$ cat config.mk
export PLATFORM = asap7
export DESIGN_NAME = regs_scb
export DESIGN_NICKNAME = d
export VERILOG_FILES = /design/src/rtl/regs_scb.sv
export SDC_FILE = /design/constraint.sdc
export NUM_CORES = 1
export LEC_CHECK = 0
export BUFFER_PORTS_ARGS = -buffer_cell BUFx2_ASAP7_75t_R
export CORE_UTILIZATION = 60
export CORNER = TC
export DETAILED_ROUTE_END_ITERATION = 8
export HOLD_SLACK_MARGIN = 8.0
export PLACE_DENSITY_LB_ADDON = 0.08
export SETUP_SLACK_MARGIN = 15.0
export SLEW_MARGIN = 0
export SYNTH_ARGS = -nofsm -noshare
export SYNTH_HDL_FRONTEND = slang
export SYNTH_SLANG_ARGS = --single-unit
$ cat constraint.sdc
# times in ps, capacitances in fF
create_clock -name i_clk -period 720 [get_ports i_clk]
set_input_delay 108 -clock i_clk [delete_from_list [all_inputs] [get_ports i_clk]]
set_output_delay 108 -clock i_clk [all_outputs]
set_load 2 [all_outputs]
$ cat src/rtl/regs_scb.sv
// regs_scb: signed register file with two combinational read ports, a fast write
// port, a writeback port, a per-register busy scoreboard and a busy counter.
// Optional feature macro: REGS_BYPASS_EN (forward same-cycle writes to the read ports).
module regs_scb #(
    parameter int unsigned DATA_W = 6,
    parameter int unsigned NREGS  = 11,
    parameter int unsigned ADDR_W = 4
) (
    input  logic                     i_clk,
    input  logic                     i_rsn,
    input  logic [ADDR_W-1:0]        i_reg0,
    input  logic [ADDR_W-1:0]        i_reg1,
    output logic signed [DATA_W-1:0] o_data0,
    output logic signed [DATA_W-1:0] o_data1,
    output logic                     o_rdy0,
    output logic                     o_rdy1,
    input  logic [ADDR_W-1:0]        i_reg2,
    input  logic signed [DATA_W-1:0] i_data2,
    input  logic [ADDR_W-1:0]        i_reg3,
    input  logic signed [DATA_W-1:0] i_data3,
    input  logic [ADDR_W-1:0]        i_lock,
    output logic                     o_wr_err,
    output logic [ADDR_W-1:0]        o_busy_cnt
);

    logic signed [DATA_W-1:0] rrr [1:NREGS];
    logic [NREGS:1]           busy;
    logic [NREGS:1]           busy_nxt;
    logic                     v2;
    logic                     v3;
    logic                     vl;
    logic                     busy2;
    logic                     busyl;
    logic                     acc2;
    logic                     err_nxt;
    logic [ADDR_W-1:0]        cnt_nxt;

    // Classify write/lock addresses, sample pre-edge busy, decide acceptance and errors
    always_comb begin
        v2    = (i_reg2 != '0) && (i_reg2 <= ADDR_W'(NREGS));
        v3    = (i_reg3 != '0) && (i_reg3 <= ADDR_W'(NREGS));
        vl    = (i_lock != '0) && (i_lock <= ADDR_W'(NREGS));
        busy2 = 1'b0;
        busyl = 1'b0;
        for (int i = 1; i <= int'(NREGS); i++) begin
            if (i_reg2 == ADDR_W'(i)) busy2 = busy[i];
            if (i_lock == ADDR_W'(i)) busyl = busy[i];
        end
        // A fast write loses to a pending writeback and to a same-cycle writeback
        acc2    = v2 && !busy2 && !(v3 && (i_reg3 == i_reg2));
        err_nxt = (v2 && !acc2) || (vl && busyl && !(v3 && (i_reg3 == i_lock)));
    end

    // Next busy vector: writeback clears, a same-cycle lock wins; count is its popcount
    always_comb begin
        busy_nxt = busy;
        cnt_nxt  = '0;
        for (int i = 1; i <= int'(NREGS); i++) begin
            if (i_reg3 == ADDR_W'(i)) busy_nxt[i] = 1'b0;
            if (i_lock == ADDR_W'(i)) busy_nxt[i] = 1'b1;
            cnt_nxt = cnt_nxt + ADDR_W'(busy_nxt[i]);
        end
    end

    // Scoreboard, error pulse and busy counter
    always_ff @(posedge i_clk or negedge i_rsn) begin
        if (!i_rsn) begin
            busy       <= '0;
            o_wr_err   <= 1'b0;
            o_busy_cnt <= '0;
        end else begin
            busy       <= busy_nxt;
            o_wr_err   <= err_nxt;
            o_busy_cnt <= cnt_nxt;
        end
    end

    // Register storage; writeback has priority over the fast port
    always_ff @(posedge i_clk or negedge i_rsn) begin
        if (!i_rsn) begin
            for (int i = 1; i <= int'(NREGS); i++) rrr[i] <= '0;
        end else begin
            for (int i = 1; i <= int'(NREGS); i++) begin
                if (i_reg3 == ADDR_W'(i)) begin
                    rrr[i] <= i_data3;
                end else if (acc2 && (i_reg2 == ADDR_W'(i))) begin
                    rrr[i] <= i_data2;
                end
            end
        end
    end

    // Read ports; null addresses read 0 and ready
    always_comb begin
        o_data0 = '0;
        o_rdy0  = 1'b1;
        o_data1 = '0;
        o_rdy1  = 1'b1;
        for (int i = 1; i <= int'(NREGS); i++) begin
            if (i_reg0 == ADDR_W'(i)) begin
                o_data0 = rrr[i];
                o_rdy0  = !busy[i];
            end
            if (i_reg1 == ADDR_W'(i)) begin
                o_data1 = rrr[i];
                o_rdy1  = !busy[i];
            end
        end
`ifdef REGS_BYPASS_EN
        if (v3 && (i_reg0 == i_reg3)) begin
            o_data0 = i_data3;
            o_rdy0  = (i_lock != i_reg3);
        end else if (acc2 && (i_reg0 == i_reg2)) begin
            o_data0 = i_data2;
        end
        if (v3 && (i_reg1 == i_reg3)) begin
            o_data1 = i_data3;
            o_rdy1  = (i_lock != i_reg3);
        end else if (acc2 && (i_reg1 == i_reg2)) begin
            o_data1 = i_data2;
        end
`endif
    end

endmodule

==> results of run 1 <==
[per-layer routing]
layer | up-vias | part of all wire (%) | GRT usage, %
M3 | 917 | 47 | 28.8
M5 | 0 | 2.9 | 3.54
M2 | 4497 | 32 | 35.1
M6 | 0 | 0 | 0
M1 | 2873 | - | -
M4 | 93 | 18 | 6.04
M7 | - | 0 | 0
[final timing paths]
path                       cells after the start             to  slack [ps]
max                                           15  o_busy_cnt[1]         159
min                                            1        rrr[20]          52
max reg2reg                                   12  o_busy_cnt[1]         247
min reg2reg                                    2        rrr[21]          75
max in group asynchronous                      2        rrr[37]         529
min in group i_clk                             2        rrr[21]          75
[cells by family (layout without fill, tap and decap cells)]
| logic type | after synthesis | after routing | synth area share, % |
|---|---|---|---|
| buf+inv | 119 | 138 | 7.17 |
| fa+ha+maj | 7 | 7 | 1.45 |
| xor+xnor | 9 | 9 | 1.47 |
| other cells | 1 | 82 | 0.0445 |
| simple gates | 271 | 271 | 24.6 |
| compound gates | 274 | 274 | 33.7 |
| flops | 82 | 82 | 31.6 |
[cells in the final DEF (no fill, tap or decap), types with 2 or more instances in the layout]
cell type     n
TIEHIx1      82
AO21x1       83
OR5x1         3
NAND2x1      68
BUFx4         9
AO32x1       13
OA222x2      22
INVx5         2
INVx1        66
DFFASRHQNx1  82
OA31x2        2
OA211x2      16
BUFx2        52
AND4x1        3
AOI22x1      23
BUFx3         4
INVx6         2
OR2x2         9
AO22x1        3
OAI21x1       8
OAI22x1      10
AO221x1       3
AOI21x1      22
OA21x2       25
NOR2x1       10
XNOR2x2       8
OR3x1        28
OR4x1        16
AND2x2       75
AND3x1       57
OA22x2       41
FAx1          7
[worst reg2reg max path, stage by stage (launching register included)]
cell and delay (ps):
DFFASRHQNx1 84, INVx1 27, AO32x1 46, FAx1 46, INVx1 19, FAx1 40, INVx1 18, FAx1 43
INVx1 19, FAx1 23, INVx1 19, FAx1 58, INVx1 14
[through the flow]
step / power, W / hold WS (ps)
6_report: 0.000501 / 51.7
4_1_cts: 0.000498 / 51.8
5_1_grt: 0.000515 / 49.0
3_3_place_gp: 0.000412 / 75.9
3_5_place_dp: 0.000416 / 76.5
2_1_floorplan: 0.000374 / 69.3
[cell type report]
| type | count | area (µm²) |
|---|---|---|
| Multi-Input combinational cell | 561 | 60.2 |
| Fill cell | 913 | 55.4 |
| Sequential cell | 82 | 31.1 |
| Timing Repair Buffer | 56 | 4.14 |
| Tie cell | 82 | 3.59 |
| Inverter | 66 | 2.89 |
| Tap cell | 94 | 2.74 |
| Clock buffer | 10 | 1.12 |
| Clock inverter | 6 | 0.598 |
[report_power, final]
group / switching (W) / leakage, nW / internal, W
clock: 0.0000520 / 2.12 / 0.0000333
combinational: 0.000105 / 57.9 / 0.000101
sequential: 0.0000401 / 15.0 / 0.000170
total: 0.000197 / 75.1 / 0.000304
[sequential cells by signal, summed over array words and instances (netlist names)]
register / cells
o_wr_err: 1
busy: 11
o_busy_cnt: 4
rrr: 66
==> results.yml, run 1 <==
layout:
  diodes: 0
  fin_util_pct: 65.8
  final_cells: 957
  finalNetCount: 899
  syn_to_final_growth_pct: 8.11
  design_area_um2: 106
  drive_gt1_share_pct: 31.9
setup_path:
  critPathKind: "in -> reg"
  start_kind: "primary input"
  crit_chain: "BUFx2 > INVx1 > AND2x2 > AND3x1 > OAI22x1 > FAx1 > INVx1 > FAx1 > INVx1 > FAx1 > INVx1 > FAx1 > INVx1 > FAx1 > INVx1"
  cp_common_cell: "INVx1"
  path_buf_inv: 7
  r2r_start: "busy[1]"
  worstSetupEndpointType: "flip-flop"
  cp.arrival_ps: 609
  crit_required_ps: 768
  critical-path-max-stage-delay_ps: 64
  worstSetupStartpoint: "i_reg3[3]"
  slowest_stage: "AND3x1"
  crit_fanout: 17
  critPathTopFamily: "adder cells"
drt:
  wl_per_cell_um: 2.80
  drt_iter0_markers: 321
  drc: 0
  wl_m2_um: 861
  vias: 8380
  postRouteWirelength_mm: 2.68
  routed_via_density: 8.76
  ant_nets: 0
  wl_m3_mm: 1.25
  routed-wl-m4_um: 486
  drt_first_pass_iters: 4
timing:
  finClkSkew_ps: 4.88
  period_minus_slack_ps: 561
  post-route-period-util_pct: 77.9
  setup_violations: 0
  fmax_ghz: 1.78
  hold_violations: 0
  rsz0062_at_grt: "false"
  layout_setup_ws_ps: 159
  slew_headroom_pct: 40.9
  tightest_slew_ps: 189
  tns_ps: 0
  drv_slew: 0
logic_synthesis:
  synth_seq_area_share_pct: 31.6
  ys_types: 36
  ys_seq_elements: 82
  avgSynthCellArea_um2: 0.129
  synth.most_common_cell: "AO21x1"
  yosys_warnings: 1
  synthArstFlopShare_pct: 100
  yosys.area.top_type: "DFFASRHQNx1"
  synth_ff_type: "DFFASRHQNx1"
  syn_inst: 763
  ys_top_cells_by_count: "AO21x1, DFFASRHQNx1, AND2x2"
  ys_top_cells_by_area: "DFFASRHQNx1, AO21x1, AND2x2, OA22x2, NAND2x1"
  netlist_area_um2: 98.4
  synth_top_area_share_pct: 31.6
die:
  start_util_pct: 60.8
  die_h_um: 14.8
  design.portCount: 53
  core_area_um2: 162
  die_w_um: 14.8
  num_rows: 47
  die-area_um2: 219
placement:
  gp_congestion: 0.635
  place_hpwl_mm: 2.09
  preCtsSetupSlack_ps: 87.4
  placedCellCount: 941
  placed_cell_area_um2: 105
  io_buffers: 52
hold_path:
  min_path_type: "in -> async"
cts:
  clkLatencyLatePin_ps: 67
  cts_tree: "done"
  cts_buffers: 9
  cts_hold_buf: 0
  clockBufferDepth: 2
  htreeDepth: 3
  clockRootBuffer: "BUFx4"
  clk_pin_slew_ps: 30
  ctsResizeCount: 0
  clock-sinks: 82
  postCtsSetupBuffers: 0
power_and_ir_drop:
  pwr_density_cell_nw_per_um2: 4710
  ir_drop_v: 0.00125
  p_leak_nw: 75.1
grt:
  grt_pass1_wl_mm: 3.97
  overflow: 0
  grt_pass1_vias: 7052
  grtUsageTotal_pct: 15.0
  grt_max_degree: 57
run_status:
  outcome: "finished, final reports clean"
flow_run:
  maxCapViolCount: 0
Note: power is estimated with default switching activity, not from simulation.
==> run 2, diff against run 1 <==
- ABC_AREA: not set -> 1
- CORE_UTILIZATION: 60 -> 56
- clock period: 720 -> 450 ps (I/O delays scaled with it)
==> results.yml, run 2 <==
cts:
  htreeDepth: 3
  clkLatencyLatePin_ps: 67
  cts_buffers: 9
  clock-sinks: 82
  cts_tree: "done"
  clk_pin_slew_ps: 29
  clockRootBuffer: "BUFx4"
  clockBufferDepth: 2
layout:
  final_common_cell: "INVx1"
  n_fill_cell: 1221
  layout_common_cells: "INVx1, NAND2x1, NOR2x1, AO21x1, OAI21x1"
  syn_to_final_growth_pct: 13.3
  final_cells: 1223
  top_regs: "rrr (66), busy (11), o_busy_cnt (4)"
  finalNetCount: 1153
  top_register: "rrr"
  fin_util_pct: 64.6
  largest_register_ff_count: 66
  diodes: 0
  drive_gt1_share_pct: 20.6
die:
  die_h_um: 16.5
  core_area_um2: 207
  die-area_um2: 273
  num_rows: 53
  start_util_pct: 57.0
  die_w_um: 16.5
  design.portCount: 53
logic_synthesis:
  avgSynthCellArea_um2: 0.125
  yosys_warnings: 1
  ys_seq_elements: 82
  synth_top_area_share_pct: 26.3
  synth.most_common_cell: "INVx1"
  netlist_area_um2: 118
  ys_top_cells_by_count: "INVx1, NAND2x1, NOR2x1"
  ys_top_cells_by_area: "DFFASRHQNx1, NAND3x1, OAI21x1, NAND2x1, NOR2x1"
  synth_ff_type: "DFFASRHQNx1"
  syn_inst: 941
  yosys.area.top_type: "DFFASRHQNx1"
  synthArstFlopShare_pct: 100
  ys_types: 41
  synth_seq_area_share_pct: 26.3
power_and_ir_drop:
  fin_total_pwr_w: 0.000844
  p_leak_nw: 94.5
  power_frac_seq_pct: 33.3
  power_frac_clock_pct: 16.9
  pwr_density_cell_nw_per_um2: 6310
  ir_drop_v: 0.00171
  netSwitchingPower_w: 0.000369
  p_comb_share_pct: 49.7
  intPower_w: 0.000475
  p_sw_share_pct: 43.7
grt:
  grt_pass1_wl_mm: 4.47
  overflow: 0
  grtUsageTotal_pct: 13.6
  grt_pass1_vias: 7706
  grt_max_degree: 49
drt:
  postRouteWirelength_mm: 2.96
  drt_iter0_markers: 217
  ant_nets: 0
  routed_via_density: 7.40
  vias: 9049
  drt_first_pass_iters: 4
  wl_per_cell_um: 2.42
  drc: 0
timing:
  tightest_slew_ps: 171
  rsz0062_at_grt: "true"
  setup_violations: 0
  fmax_ghz: 2.31
  hold_violations: 0
  period_minus_slack_ps: 433
  tns_ps: 0
  slew_headroom_pct: 46.4
  post-route-period-util_pct: 96.2
  drv_slew: 0
  finClkSkew_ps: 5.95
setup_path:
  cp.arrival_ps: 481
  critPathKind: "in -> reg"
  r2r_end: "o_busy_cnt[2]"
  start_kind: "primary input"
  crit_end: "o_busy_cnt[2]"
  worstSetupStartpoint: "i_reg3[0]"
  worstSetupEndpointType: "flip-flop"
  r2r_start: "busy[4]"
  r2r_cells: 12
  reg2reg_slack_ps: 19
  crit_required_ps: 498
  crit_fanout: 7
run_status:
  outcome: "finished, final reports clean"
flow_run:
  maxCapViolCount: 0
placement:
  gp_congestion: 0.629
  place_hpwl_mm: 2.37
  placedCellCount: 1202
  io_buffers: 52
hold_path:
  min_path_type: "in -> async"
run 2: cell count changes after synthesis, moves of 41 or more:
cell,before,now
INVx1,66,143
NAND3x1,1,74
AND2x2,75,26
NOR2x1,10,99
OA22x2,41,0
OAI21x1,8,83
run 2: worst min-delay path by stage:
stage	from	endpoint	slack [ps]	cells after the start
6_report	i_rsn	rrr[59]	23	1
4_1_cts	i_rsn	rrr[55]	25	1
2_1_floorplan	i_rsn	busy[10]	46	0
3_5_place_dp	rrr[20]	rrr[20]	58	1
5_1_grt	i_rsn	rrr[55]	25	1
3_3_place_gp	rrr[20]	rrr[20]	57	1
run 2: power by group through the flow:
| stage | clock network [W] | logic (W) | registers [W] |
|---|---|---|---|
| floorplan | 0 | 0.000329 | 0.000284 |
| global placement | 0 | 0.000406 | 0.000287 |
| detailed placement | 0 | 0.000409 | 0.000287 |
| CTS | 0.000145 | 0.000416 | 0.000281 |
| global route | 0.000150 | 0.000439 | 0.000284 |
| finish | 0.000143 | 0.000420 | 0.000281 |
run 2: cell families after synthesis:
kind of cell | synth area share [%]
compound gates | 23.2
xor+xnor | 1.22
fa+ha+maj | 1.21
buf+inv | 9.46
flops | 26.3
other cells | 0.0370
simple gates | 38.5
run 2: through the flow:
stage | hold slack, ps | area, µm² | setup WS, ps
3_3_place_gp | 56.6 | 131 | -80.4
4_1_cts | 24.5 | 133 | 15.1
6_report | 22.5 | 134 | 17.1
3_5_place_dp | 57.7 | 131 | -80.7
5_1_grt | 25.4 | 134 | 4.92
2_1_floorplan | 46.3 | 123 | -66.9
run 2: layer usage:
metal | track usage (%) | routed length (µm)
M7 | 0 | 0
M6 | 0 | 0
M5 | 1.93 | 37
M4 | 3.87 | 389
M3 | 27.4 | 1450
M2 | 33.1 | 1080
run 2: final cells by class:
class	instances	area, µm²	share of cell area, %
tie cells	82	3.59	2.68
clock inverters	4	0.598	0.447
repair buffers	126	10.8	8.07
inverters	153	7.22	5.40
well taps	106	3.09	2.31
multi-input cells	658	76.0	56.8
flip-flops and latches	82	31.1	23.2
clock buffers	12	1.37	1.02
run 2: worst max-delay path, stage by stage:
cell	delay (ps)
BUFx2	28
INVx2	15
AND3x2	38
INVx6	9
AO32x1	37
FAx1	44
INVx1	20
FAx1	42
INVx1	18
FAx1	41
INVx1	19
FAx1	19
INVx1	18
FAx1	25
XOR2x2	39
run 2: what timing repair did:
action                     4_1_cts  5_1_grt
gates resized for setup          8        1
pin swaps                       11        3
setup buffers                    2        3
hold buffers                     0        0
setup endpoints to repair        3        3
